==> src/rtl/ahb_master_arbiter_pkg.sv <==
`default_nettype none
// ============================================================================
// Module   : ahb_arb_pkg
// Brief    : Shared types and constants for the two-master AHB-Lite arbiter.
// Revision : 1.0 - initial release
// ============================================================================
package ahb_arb_pkg;

    // AHB-Lite transfer type encoding
    typedef enum logic [1:0] {
        IDLE   = 2'b00,
        BUSY   = 2'b01,
        NONSEQ = 2'b10,
        SEQ    = 2'b11
    } htrans_t;

    // Identity of one of the two masters sharing the bus
    typedef enum logic {
        MASTER0 = 1'b0,
        MASTER1 = 1'b1
    } master_id_t;

    localparam logic [2:0] HSIZE_BYTE = 3'b000;
    localparam logic [2:0] HSIZE_HALF = 3'b001;
    localparam logic [2:0] HSIZE_WORD = 3'b010;

    // True for transfer types that carry a data phase
    function automatic logic is_active(input htrans_t t);
        return (t == NONSEQ) || (t == SEQ);
    endfunction

    // True for transfer types that continue a burst and must not be split
    function automatic logic is_burst_cont(input htrans_t t);
        return (t == SEQ) || (t == BUSY);
    endfunction

endpackage : ahb_arb_pkg
`default_nettype wire

==> src/rtl/ahb_master_arbiter_if.sv <==
`default_nettype none
// ============================================================================
// Module   : ahb_master_arbiter_if
// Brief    : Bundle of both master-side AHB ports, the shared interconnect
//            port and the per-master grant/ready/response returns.
//            slave  : arbiter view; master : masters + interconnect view.
// Revision : 1.0 - initial release
// ============================================================================
interface ahb_master_arbiter_if;
    // master 0 (core wrapper)
    logic        m0_hbusreq;
    logic [31:0] m0_haddr;
    logic [1:0]  m0_htrans;
    logic        m0_hwrite;
    logic [2:0]  m0_hsize;
    logic [3:0]  m0_hprot;
    logic [31:0] m0_hwdata;
    logic        m0_hgrant;
    logic        m0_hready;
    logic        m0_hresp;
    // master 1 (DMA / debug)
    logic        m1_hbusreq;
    logic [31:0] m1_haddr;
    logic [1:0]  m1_htrans;
    logic        m1_hwrite;
    logic [2:0]  m1_hsize;
    logic [3:0]  m1_hprot;
    logic [31:0] m1_hwdata;
    logic        m1_hgrant;
    logic        m1_hready;
    logic        m1_hresp;
    // shared interconnect port
    logic        hready;
    logic        hresp;
    logic [31:0] haddr;
    logic [1:0]  htrans;
    logic        hwrite;
    logic [2:0]  hsize;
    logic [3:0]  hprot;
    logic [31:0] hwdata;
    logic        hmaster;

    modport slave (
        input  m0_hbusreq, m0_haddr, m0_htrans, m0_hwrite, m0_hsize, m0_hprot, m0_hwdata,
        input  m1_hbusreq, m1_haddr, m1_htrans, m1_hwrite, m1_hsize, m1_hprot, m1_hwdata,
        input  hready, hresp,
        output m0_hgrant, m0_hready, m0_hresp,
        output m1_hgrant, m1_hready, m1_hresp,
        output haddr, htrans, hwrite, hsize, hprot, hwdata, hmaster
    );

    modport master (
        output m0_hbusreq, m0_haddr, m0_htrans, m0_hwrite, m0_hsize, m0_hprot, m0_hwdata,
        output m1_hbusreq, m1_haddr, m1_htrans, m1_hwrite, m1_hsize, m1_hprot, m1_hwdata,
        output hready, hresp,
        input  m0_hgrant, m0_hready, m0_hresp,
        input  m1_hgrant, m1_hready, m1_hresp,
        input  haddr, htrans, hwrite, hsize, hprot, hwdata, hmaster
    );
endinterface : ahb_master_arbiter_if
`default_nettype wire

==> src/rtl/ahb_master_arbiter_grant_fsm.sv <==
`default_nettype none
// ============================================================================
// Module   : ahb_arb_grant_fsm
// Brief    : Address-phase grant register and next-grant decision.
//            Round-robin with MAX_HOLD fairness by default; when the macro
//            ARB_FIXED_PRIORITY_EN is defined master 0 has fixed priority and
//            the hold counter is not built.
// Revision : 1.0 - initial release
// ============================================================================
module ahb_arb_grant_fsm
    import ahb_arb_pkg::*;
#(
    parameter int DEFAULT_MASTER = 0,
    parameter int MAX_HOLD       = 8
) (
    input  wire logic       clk,
    input  wire logic       reset,
    input  wire logic       hready,
    input  wire htrans_t    htrans,     // owner's transfer as driven on the bus
    input  wire logic       m0_req,
    input  wire logic       m1_req,
    output master_id_t      grant
);

    localparam master_id_t c_default_id = (DEFAULT_MASTER != 0) ? MASTER1 : MASTER0;

    master_id_t grant_q;
    master_id_t grant_d;
    master_id_t w_peer;
    logic       w_arb_point;

    // A burst in progress (SEQ/BUSY) is never interrupted
    assign w_arb_point = hready && !is_burst_cont(htrans);
    assign w_peer      = master_id_t'(~grant_q);
    assign grant       = grant_q;

`ifdef ARB_FIXED_PRIORITY_EN

    // Next grant: master 0 wins whenever it asks, otherwise master 1, else park
    always_comb begin
        grant_d = grant_q;
        if (w_arb_point) begin
            if (m0_req) begin
                grant_d = MASTER0;
            end else if (m1_req) begin
                grant_d = MASTER1;
            end else begin
                grant_d = c_default_id;
            end
        end
    end

    // Grant register
    always_ff @(posedge clk) begin
        if (reset) begin
            grant_q <= c_default_id;
        end else begin
            grant_q <= grant_d;
        end
    end

`else

    logic [3:0] hold_cnt_q;
    logic [3:0] hold_cnt_d;
    logic [3:0] w_hold_inc;
    logic       w_own_req;
    logic       w_peer_req;

    assign w_own_req  = (grant_q == MASTER0) ? m0_req : m1_req;
    assign w_peer_req = (grant_q == MASTER0) ? m1_req : m0_req;

    // Count including the transfer accepted on this edge, so the owner yields
    // right after its MAX_HOLD-th transfer rather than one transfer later
    assign w_hold_inc = (hready && is_active(htrans) && (hold_cnt_q != 4'hF))
                      ? hold_cnt_q + 4'd1 : hold_cnt_q;

    // Next grant and hold count: keep / hand over / park
    always_comb begin
        grant_d = grant_q;
        if (w_arb_point) begin
            if (w_own_req && (!w_peer_req || (32'(w_hold_inc) < MAX_HOLD))) begin
                grant_d = grant_q;
            end else if (w_peer_req) begin
                grant_d = w_peer;
            end else begin
                grant_d = c_default_id;
            end
        end
        hold_cnt_d = (grant_d != grant_q) ? 4'd0 : w_hold_inc;
    end

    // Grant and hold-count registers
    always_ff @(posedge clk) begin
        if (reset) begin
            grant_q    <= c_default_id;
            hold_cnt_q <= 4'd0;
        end else begin
            grant_q    <= grant_d;
            hold_cnt_q <= hold_cnt_d;
        end
    end

`endif

endmodule : ahb_arb_grant_fsm
`default_nettype wire

==> src/rtl/ahb_master_arbiter.sv <==
`default_nettype none
// ============================================================================
// Module   : ahb_master_arbiter
// Brief    : Two-master AHB-Lite arbiter. Address/control follow the
//            address-phase owner, hwdata/response follow the data-phase owner;
//            ungranted masters are stalled through a gated hready.
//            Optional macro: ARB_FIXED_PRIORITY_EN (master 0 fixed priority).
// Revision : 1.0 - initial release
// ============================================================================
module ahb_master_arbiter
    import ahb_arb_pkg::*;
#(
    parameter int DEFAULT_MASTER = 0,
    parameter int MAX_HOLD       = 8
) (
    input wire logic            clk,
    input wire logic            reset,
    ahb_master_arbiter_if.slave bus
);

    localparam master_id_t c_default_id = (DEFAULT_MASTER != 0) ? MASTER1 : MASTER0;

    master_id_t  w_grant;
    htrans_t     w_htrans;
    logic [31:0] w_haddr;
    logic [1:0]  w_htrans_raw;
    logic        w_hwrite;
    logic [2:0]  w_hsize;
    logic [3:0]  w_hprot;

    master_id_t  downer_q;
    master_id_t  downer_d;
    logic        dvalid_q;
    logic        dvalid_d;

    ahb_arb_grant_fsm #(
        .DEFAULT_MASTER (DEFAULT_MASTER),
        .MAX_HOLD       (MAX_HOLD)
    ) u_grant_fsm (
        .clk    (clk),
        .reset  (reset),
        .hready (bus.hready),
        .htrans (w_htrans),
        .m0_req (bus.m0_hbusreq),
        .m1_req (bus.m1_hbusreq),
        .grant  (w_grant)
    );

    // Address/control mux by address-phase owner; bus held IDLE during reset
    always_comb begin
        w_haddr      = bus.m0_haddr;
        w_htrans_raw = bus.m0_htrans;
        w_hwrite     = bus.m0_hwrite;
        w_hsize      = bus.m0_hsize;
        w_hprot      = bus.m0_hprot;
        if (w_grant == MASTER1) begin
            w_haddr      = bus.m1_haddr;
            w_htrans_raw = bus.m1_htrans;
            w_hwrite     = bus.m1_hwrite;
            w_hsize      = bus.m1_hsize;
            w_hprot      = bus.m1_hprot;
        end
        w_htrans = reset ? IDLE : htrans_t'(w_htrans_raw);
    end

    // Data-phase owner follows the address owner on every completed phase
    always_comb begin
        downer_d = downer_q;
        dvalid_d = dvalid_q;
        if (bus.hready) begin
            downer_d = w_grant;
            dvalid_d = is_active(w_htrans);
        end
    end

    // Data-phase owner registers
    always_ff @(posedge clk) begin
        if (reset) begin
            downer_q <= c_default_id;
            dvalid_q <= 1'b0;
        end else begin
            downer_q <= downer_d;
            dvalid_q <= dvalid_d;
        end
    end

    assign bus.haddr   = w_haddr;
    assign bus.htrans  = w_htrans;
    assign bus.hwrite  = w_hwrite;
    assign bus.hsize   = w_hsize;
    assign bus.hprot   = w_hprot;
    assign bus.hwdata  = (downer_q == MASTER1) ? bus.m1_hwdata : bus.m0_hwdata;
    assign bus.hmaster = w_grant;

    assign bus.m0_hgrant = reset ? (c_default_id == MASTER0) : (w_grant == MASTER0);
    assign bus.m1_hgrant = reset ? (c_default_id == MASTER1) : (w_grant == MASTER1);

    // A master sees ready while it owns the address phase or its data phase
    assign bus.m0_hready = bus.hready &
                           ((w_grant == MASTER0) | ((downer_q == MASTER0) & dvalid_q));
    assign bus.m1_hready = bus.hready &
                           ((w_grant == MASTER1) | ((downer_q == MASTER1) & dvalid_q));

    // Error response only goes to the master whose data phase is active
    assign bus.m0_hresp = !reset & bus.hresp & (downer_q == MASTER0) & dvalid_q;
    assign bus.m1_hresp = !reset & bus.hresp & (downer_q == MASTER1) & dvalid_q;

endmodule : ahb_master_arbiter
`default_nettype wire

==> src/flat_wrapper.sv <==
// flat-port wrapper written by rule: the top's interface ports become plain ports
module ahb_master_arbiter_flat import ahb_arb_pkg::*;
#(
    parameter int DEFAULT_MASTER = 0,
    parameter int MAX_HOLD       = 8
)
  (clk, reset, bus_m0_hbusreq, bus_m0_haddr, bus_m0_htrans, bus_m0_hwrite, bus_m0_hsize, bus_m0_hprot, bus_m0_hwdata, bus_m1_hbusreq, bus_m1_haddr, bus_m1_htrans, bus_m1_hwrite, bus_m1_hsize, bus_m1_hprot, bus_m1_hwdata, bus_hready, bus_hresp, bus_m0_hgrant, bus_m0_hready, bus_m0_hresp, bus_m1_hgrant, bus_m1_hready, bus_m1_hresp, bus_haddr, bus_htrans, bus_hwrite, bus_hsize, bus_hprot, bus_hwdata, bus_hmaster);
  ahb_master_arbiter_if bus_i ();
  input wire logic clk;
  input wire logic reset;
  input wire logic [$bits(bus_i.m0_hbusreq)-1:0] bus_m0_hbusreq;
  input wire logic [$bits(bus_i.m0_haddr)-1:0] bus_m0_haddr;
  input wire logic [$bits(bus_i.m0_htrans)-1:0] bus_m0_htrans;
  input wire logic [$bits(bus_i.m0_hwrite)-1:0] bus_m0_hwrite;
  input wire logic [$bits(bus_i.m0_hsize)-1:0] bus_m0_hsize;
  input wire logic [$bits(bus_i.m0_hprot)-1:0] bus_m0_hprot;
  input wire logic [$bits(bus_i.m0_hwdata)-1:0] bus_m0_hwdata;
  input wire logic [$bits(bus_i.m1_hbusreq)-1:0] bus_m1_hbusreq;
  input wire logic [$bits(bus_i.m1_haddr)-1:0] bus_m1_haddr;
  input wire logic [$bits(bus_i.m1_htrans)-1:0] bus_m1_htrans;
  input wire logic [$bits(bus_i.m1_hwrite)-1:0] bus_m1_hwrite;
  input wire logic [$bits(bus_i.m1_hsize)-1:0] bus_m1_hsize;
  input wire logic [$bits(bus_i.m1_hprot)-1:0] bus_m1_hprot;
  input wire logic [$bits(bus_i.m1_hwdata)-1:0] bus_m1_hwdata;
  input wire logic [$bits(bus_i.hready)-1:0] bus_hready;
  input wire logic [$bits(bus_i.hresp)-1:0] bus_hresp;
  output wire logic [$bits(bus_i.m0_hgrant)-1:0] bus_m0_hgrant;
  output wire logic [$bits(bus_i.m0_hready)-1:0] bus_m0_hready;
  output wire logic [$bits(bus_i.m0_hresp)-1:0] bus_m0_hresp;
  output wire logic [$bits(bus_i.m1_hgrant)-1:0] bus_m1_hgrant;
  output wire logic [$bits(bus_i.m1_hready)-1:0] bus_m1_hready;
  output wire logic [$bits(bus_i.m1_hresp)-1:0] bus_m1_hresp;
  output wire logic [$bits(bus_i.haddr)-1:0] bus_haddr;
  output wire logic [$bits(bus_i.htrans)-1:0] bus_htrans;
  output wire logic [$bits(bus_i.hwrite)-1:0] bus_hwrite;
  output wire logic [$bits(bus_i.hsize)-1:0] bus_hsize;
  output wire logic [$bits(bus_i.hprot)-1:0] bus_hprot;
  output wire logic [$bits(bus_i.hwdata)-1:0] bus_hwdata;
  output wire logic [$bits(bus_i.hmaster)-1:0] bus_hmaster;
  assign bus_i.m0_hbusreq = bus_m0_hbusreq;
  assign bus_i.m0_haddr = bus_m0_haddr;
  assign bus_i.m0_htrans = bus_m0_htrans;
  assign bus_i.m0_hwrite = bus_m0_hwrite;
  assign bus_i.m0_hsize = bus_m0_hsize;
  assign bus_i.m0_hprot = bus_m0_hprot;
  assign bus_i.m0_hwdata = bus_m0_hwdata;
  assign bus_i.m1_hbusreq = bus_m1_hbusreq;
  assign bus_i.m1_haddr = bus_m1_haddr;
  assign bus_i.m1_htrans = bus_m1_htrans;
  assign bus_i.m1_hwrite = bus_m1_hwrite;
  assign bus_i.m1_hsize = bus_m1_hsize;
  assign bus_i.m1_hprot = bus_m1_hprot;
  assign bus_i.m1_hwdata = bus_m1_hwdata;
  assign bus_i.hready = bus_hready;
  assign bus_i.hresp = bus_hresp;
  assign bus_m0_hgrant = bus_i.m0_hgrant;
  assign bus_m0_hready = bus_i.m0_hready;
  assign bus_m0_hresp = bus_i.m0_hresp;
  assign bus_m1_hgrant = bus_i.m1_hgrant;
  assign bus_m1_hready = bus_i.m1_hready;
  assign bus_m1_hresp = bus_i.m1_hresp;
  assign bus_haddr = bus_i.haddr;
  assign bus_htrans = bus_i.htrans;
  assign bus_hwrite = bus_i.hwrite;
  assign bus_hsize = bus_i.hsize;
  assign bus_hprot = bus_i.hprot;
  assign bus_hwdata = bus_i.hwdata;
  assign bus_hmaster = bus_i.hmaster;
  ahb_master_arbiter #(.DEFAULT_MASTER(DEFAULT_MASTER), .MAX_HOLD(MAX_HOLD)) u_core (.clk(clk), .reset(reset), .bus(bus_i));
endmodule
==> config.mk <==
export PLATFORM = ihp-sg13g2
export DESIGN_NAME = ahb_master_arbiter_flat
export DESIGN_NICKNAME = d
export VERILOG_FILES = /design/src/rtl/ahb_master_arbiter_pkg.sv /design/src/rtl/ahb_master_arbiter_if.sv /design/src/rtl/ahb_master_arbiter_grant_fsm.sv /design/src/rtl/ahb_master_arbiter.sv /design/src/flat_wrapper.sv
export SDC_FILE = /design/constraint.sdc
export NUM_CORES = 1
export LEC_CHECK = 0
export BUFFER_PORTS_ARGS = -buffer_cell sg13g2_buf_2
export CAP_MARGIN = 20
export CORE_UTILIZATION = 32
export CTS_CLUSTER_DIAMETER = 60
export CTS_CLUSTER_SIZE = 7
export DETAILED_ROUTE_END_ITERATION = 10
export PLACE_DENSITY_LB_ADDON = 0.1
export SLEW_MARGIN = 20
export SYNTH_ARGS = -nofsm -noshare
export SYNTH_HDL_FRONTEND = slang
export SYNTH_SLANG_ARGS = --single-unit
==> constraint.sdc <==
create_clock -name clk -period 1.3 [get_ports clk]
set_input_delay 0.065 -clock clk [delete_from_list [all_inputs] [get_ports clk]]
set_output_delay 0.065 -clock clk [all_outputs]
set_load 0.02 [all_outputs]
==> results_dict.tcl, run 1 <==
set metrics [dict create \
    min_period_ns 1.194 \
    antennaDiodeCount 0 \
    cts_buffer_depth 2 \
    worstPathArrival_ns 1.13 \
    nFillCells 398 \
    cp-start-kind "flip-flop" \
    yosysTopAreaCell "mux2_1" \
    status "completed" \
    layout_common_cells "237 x buf_2, 75 x mux2_1, 14 x buf_1" \
    multi_input_area_um2 1871 \
    finalCritPeriodShare_pct 91.83 \
    grt_overflow_total 0 \
    dp_cells 400 \
    drv_fanout 0 \
    portBuffers 234 \
    fin_cells 404 \
    synth_area_um2 2337 \
    power.leakage_nw 187.6 \
    die_w_um 120.5 \
    vias_per_cell 5.074 \
    cts_max_level 1 \
    vias 2050 \
    hold_violations 0 \
    drcViolationCount 0 \
    path_max_fanout 8 \
    clock_latency_ns 0.16 \
    drt-total-wl_um 12520 \
    seqCellArea_um2 342.9 \
    drt_iter0_drc 115 \
    final_common_cell "buf_2" \
    synth-warning-count 1 \
    die-area_um2 14510 \
    cts_setup_buffers 0 \
    relSlewSlack_pct 91.16 \
    coreArea_um2 7065 \
    grt_max_degree 9 \
    drive_gt1_share_pct 59.65 \
    hp-class "input pin to flip-flop" \
    fmax_mhz 837.6 \
    num_rows 22 \
    die_y_um 120.5 \
    clock-sinks 7 \
    worst_hold_slack_ns 0.05032 \
    wire_per_inst_um 30.99 \
    synthToLayoutAreaGrowth_pct 96.51 \
    synth_area_leaders "mux2_1 58%, dfrbpq_1 15%, nand2_1 3.1%" \
    gp_routability_congestion 0.5748 \
    total_power_mw 0.9862 \
    skew_ns 0.0007049 \
    ant_nets 0 \
    worst_setup_path_end_kind "output pin" \
    grt_pass1_vias 2064 \
    rsz0062_at_grt "no" \
    finalSetupViolCount 0 \
    ys_seq_area_share_pct 14.67 \
    syn_inst 153 \
    dp_hpwl_um 11620 \
    worst_slew_pin_slew_ns 0.2216 \
    drt_first_pass_iters 4 \
    finalSetupTns_ns 0 \
    power.density_nw_per_um2 214.8 \
    peakVddDrop_uv 2736 \
    critPathKind "flip-flop to output pin" \
    clkTransAtPathRegs_ns 0.03 \
    cts_tree "done" \
    tapcell.inserted 0 \
    io_pins 235 \
    cts_buffers 3 \
    synth_cell_types 22 \
    critPathRequiredTime_ns 1.24 \
    synth_top_area_share_pct 58.23 \
    initial_core_util_pct 33.08 \
    utilization_pct 65.00 \
    syn_avg_cell_area_um2 15.27 \
    cts-root-buf "buf_4" \
    cap_violations 0 \
    maxSlewViolCount 0 \
    antenna_found_initial 0 \
    grt_first_pass_wirelength_um 16640 \
    final_nets 559 \
    synth-seq-cells 7 \
    grtUsageTotal_pct 10.88 \
]
## final timing paths
path / startpoint / end / slack [ns] / cells after the start
worst max-delay path: u_core.u_grant_fsm.grant$_SDFF_PP0_ / bus_haddr[11] / 0.11 / 4
worst min-delay path: reset / u_core.downer_q$_SDFFE_PP0P_ / 0.05 / 2
worst max register to register: u_core.u_grant_fsm.grant$_SDFF_PP0_ / u_core.u_grant_fsm.grant$_SDFF_PP0_ / 0.15 / 5
worst min register to register: u_core.dvalid_q$_SDFFE_PP0P_ / u_core.dvalid_q$_SDFFE_PP0P_ / 0.35 / 2
## routing by layer
metal | track usage (%) | part of all wire, % | wire length (um) | vias up
Metal5 | 0 | 0 | 0 | -
Metal4 | 0.7258 | 2.5 | 312 | 0
Metal3 | 15.99 | 42 | 5230 | 40
Metal2 | 28.37 | 56 | 6978 | 960
Metal1 | - | - | - | 1050
## metrics by stage
| step | setup slack, ns | cell area [um^2] |
|---|---|---|
| 4_1_cts | 0.01494 | 4587 |
| 5_1_grt | 0.001627 | 4592 |
| 6_report | 0.1062 | 4592 |
| 2_1_floorplan | 0.1642 | 2380 |
| 3_3_place_gp | 0.2146 | 4538 |
| 3_5_place_dp | 0.1603 | 4538 |
## synth_stat cells, drive strengths merged
master and n:
and2 4, o21ai 4, nand3b 1, or2 1
nor2b 3, buf 10, nand2 10, dfrbpq 7
a21o 3, nor3 3, nor2 7, a21oi 6
and3 2, inv 5, a221oi 1, nand3 3
mux2 76, tiehi 1, nand4 2, nand2b 4
## final cells by class
class	instances	area share (%)
clock buffer	3	0.9482
clock inverter	1	0.1185
inverter	5	0.5927
multi-input combinational	130	40.73
sequential	7	7.467
tie	7	1.106
timing repair buffer	251	49.03
## cell families (layout without fill, tap and decap cells)
family          Yosys count  in the layout  synth area share [%]
simple gates             40             40                 14.83
flops                     7              7                 14.67
mux                      76             76                 59.08
compound gates           14             14                 6.134
other cells               1              7                0.3106
buf+inv                  15            260                 4.969
## flip-flops by register name (all words and copies together), names as in the netlist
| name | cells |
|---|---|
| u_core.u_grant_fsm.grant | 1 |
| u_core.downer_q | 1 |
| u_core.u_grant_fsm.hold_cnt_q | 4 |
| u_core.dvalid_q | 1 |
## power by group
| part | internal [mW] | switching, mW |
|---|---|---|
| clock | 0.0865 | 0.0514 |
| sequential | 0.299 | 0.00483 |
| combinational | 0.299 | 0.245 |
## worst max-delay path: stages, from the launching register on
cell      delay (ns)
dfrbpq_1        0.27
buf_1           0.20
buf_1           0.19
mux2_1          0.20
buf_2           0.11
## timing repair
item / 4_1_cts / 5_1_grt
hold buffers: 0 / 0
setup endpoints to repair: 0 / 23
gates resized for setup: 0 / 3
Power figures use the tool's default switching activity.
==> run 2, diff against run 1 <==
Settings changed: GPL_TIMING_DRIVEN from default to 0.
==> run 2 against run 1 <==
  * Global-route usage is 0.44 points higher
  * Sequential cell count did not move
  * Non-clock buffer count rose by 4
  * Maximum frequency decreased by 1.7%
  * Die area unchanged
  * Setup slack lost 0.021 ns
  * Via count fell by 0.68%
  * Critical path type unchanged
==> results_dict.tcl, run 2 (synthesis results as in run 1) <==
set metrics [dict create \
    rrSetupSlack_ns 0.11 \
    grt_overflow_total 0 \
    min_period_ns 1.215 \
    path_cells "buf_8 -> buf_4 -> buf_8 -> buf_8 -> buf_4 -> buf_8 -> mux2_1 -> buf_2" \
    top_usage_layer "Metal2" \
    power.leakage_nw 179.6 \
    cts-root-buf "buf_4" \
    cts_buffers 3 \
    rsz0062_at_grt "no" \
    grt_use_metal2_pct 30.58 \
    worst_path_largest_cell_delay_ns 0.20 \
    status "completed" \
    grt_pass1_vias 2161 \
    place_ws_ns -0.2224 \
    dp_hpwl_um 11650 \
    cap_violations 0 \
    r2r_end "u_core.u_grant_fsm.grant$_SDFF_PP0_" \
    cts_setup_buffers 0 \
    io_pins 235 \
    cts_buffer_depth 2 \
    cpMostUsedCell "buf_8" \
    finalSetupViolCount 0 \
    worst_slew_pin_slew_ns 0.1780 \
    drt-total-wl_um 12640 \
    die-area_um2 14510 \
    use_metal3_pct 16.07 \
    drt_first_pass_iters 4 \
    relSlewSlack_pct 92.90 \
    utilization_pct 67.49 \
    hold_buffers 0 \
    finalCritPeriodShare_pct 93.43 \
    grt.metal4_usage_pct 0.4619 \
    nFillCells 402 \
    antennaDiodeCount 0 \
    slowest_stage "dfrbpq_2" \
    die_w_um 120.5 \
    hold_violations 0 \
    r2r_cells 7 \
    vias_per_cell 4.990 \
    cp-start-kind "flip-flop" \
    clock_latency_ns 0.16 \
    final_common_cell "buf_2" \
    grt_max_degree 9 \
    cts_tree "done" \
    portBuffers 234 \
    critPathRequiredTime_ns 1.24 \
    worstPathArrival_ns 1.15 \
    fin_ws_ns 0.08538 \
    power.density_nw_per_um2 211.5 \
    synthToLayoutAreaGrowth_pct 104.0 \
    wire_per_inst_um 30.97 \
    min_to "u_core.u_grant_fsm.grant$_SDFF_PP0_" \
    cp_top_family "buffers and inverters" \
    drt_iter0_drc 84 \
    largest_register_ffs 4 \
    skew_ns 0.0006445 \
    clkTransAtPathRegs_ns 0.03 \
    antenna_found_initial 0 \
    grtUsageTotal_pct 11.32 \
    peakVddDrop_uv 2582 \
    crit_buf_inv 7 \
    hp-class "input pin to flip-flop" \
    drive_gt1_share_pct 62.75 \
    min_from "bus_m1_hbusreq" \
    tapcell.inserted 0 \
    drcViolationCount 0 \
    gp_routability_congestion 0.5457 \
    drv_fanout 0 \
    critPathKind "flip-flop to output pin" \
    ant_nets 0 \
    path_max_fanout 8 \
    cts_max_level 1 \
    initial_core_util_pct 33.08 \
    worst_setup_path_end_kind "output pin" \
    grt_first_pass_wirelength_um 17300 \
    vias 2036 \
    fmax_mhz 823.3 \
    r2r_start "u_core.u_grant_fsm.grant$_SDFF_PP0_" \
    place_area_um2 4583 \
    clock-sinks 7 \
    die_y_um 120.5 \
    maxSlewViolCount 0 \
    final_nets 563 \
    num_rows 22 \
    hold_depth 3 \
    layout_common_cells "240 x buf_2, 75 x mux2_1, 10 x nand2_1" \
    fin_area_um2 4768 \
    regMostFlops "u_core.u_grant_fsm.hold_cnt_q" \
    coreArea_um2 7065 \
]
run 2: changes by cell type in the layout (fill, tap and decap cells not counted):
cell      change
buf_1         -9
dfrbpq_1      -1
buf_2         +3
buf_8         +7
nor2b_1       -1
dfrbpq_2      +1
nor2b_2       +1
buf_4         +3
run 2: power breakdown:
part	switching, mW	total, mW	internal [mW]
Sequential	0.00311	0.302	0.299
Clock	0.0510	0.138	0.0865
Combinational	0.250	0.568	0.318
Total	0.304	1.01	0.704
run 2: how the worst max path moves through the flow:
stage,from,to,slack (ns),cells past startpoint
6_report,u_core.u_grant_fsm.grant$_SDFF_PP0_,bus_haddr[0],0.09,8
5_1_grt,u_core.u_grant_fsm.grant$_SDFF_PP0_,u_core.u_grant_fsm.grant$_SDFF_PP0_,0.008,7
4_1_cts,u_core.u_grant_fsm.grant$_SDFF_PP0_,bus_haddr[0],-0.01,8
3_5_place_dp,u_core.u_grant_fsm.grant$_SDFF_PP0_,bus_haddr[0],-0.22,8
3_3_place_gp,u_core.u_grant_fsm.grant$_SDFF_PP0_,bus_haddr[21],0.14,5
2_1_floorplan,u_core.u_grant_fsm.grant$_SDFF_PP0_,u_core.u_grant_fsm.hold_cnt_q[2]$_SDFFE_PP0P_,0.16,7
run 2: worst reg2reg max path, stage delays in order (launching register included):
cell,delay [ns]
dfrbpq_2,0.20
buf_8,0.07
buf_4,0.10
mux2_2,0.23
nand4_1,0.09
nor2b_2,0.13
mux2_1,0.17
o21ai_1,0.07
run 2: repair_timing:
action,4_1_cts,5_1_grt
pin swaps,0,0
resized for setup,24,7
setup endpoints to repair,63,55
run 2: layer usage:
layer / part of all wire (%) / vias up / routed length [um]
Metal5: 0 / - / 0
Metal4: 3.2 / 0 / 401
Metal3: 40 / 38 / 5105
Metal2: 56 / 938 / 7128
Metal1: - / 1060 / -
run 2: stage by stage:
stage                     setup TNS [ns]  std cells  hold slack [ns]  power (mW)
final                                  0        408           0.1021       1.008
after global routing                   0        408           0.1041       1.064
after CTS                       -0.04005        408          0.09654       1.008
after detailed placement          -6.079        404           0.2667      0.8544
after global placement                 0        393           0.2604      0.8425
after floorplan                        0        159           0.1177      0.5553
run 2: area by class of cell:
| class | count | area, um^2 | area share (%) |
|---|---|---|---|
| inverter | 5 | 27.22 | 0.5708 |
| sequential | 7 | 344.7 | 7.230 |
| clock buffer | 3 | 43.55 | 0.9132 |
| buffer | 10 | 117.9 | 2.473 |
| multi-input combinational | 130 | 1874 | 39.31 |
| timing repair buffer | 245 | 2304 | 48.33 |
| clock inverter | 1 | 5.443 | 0.1142 |
| tie | 7 | 50.80 | 1.065 |
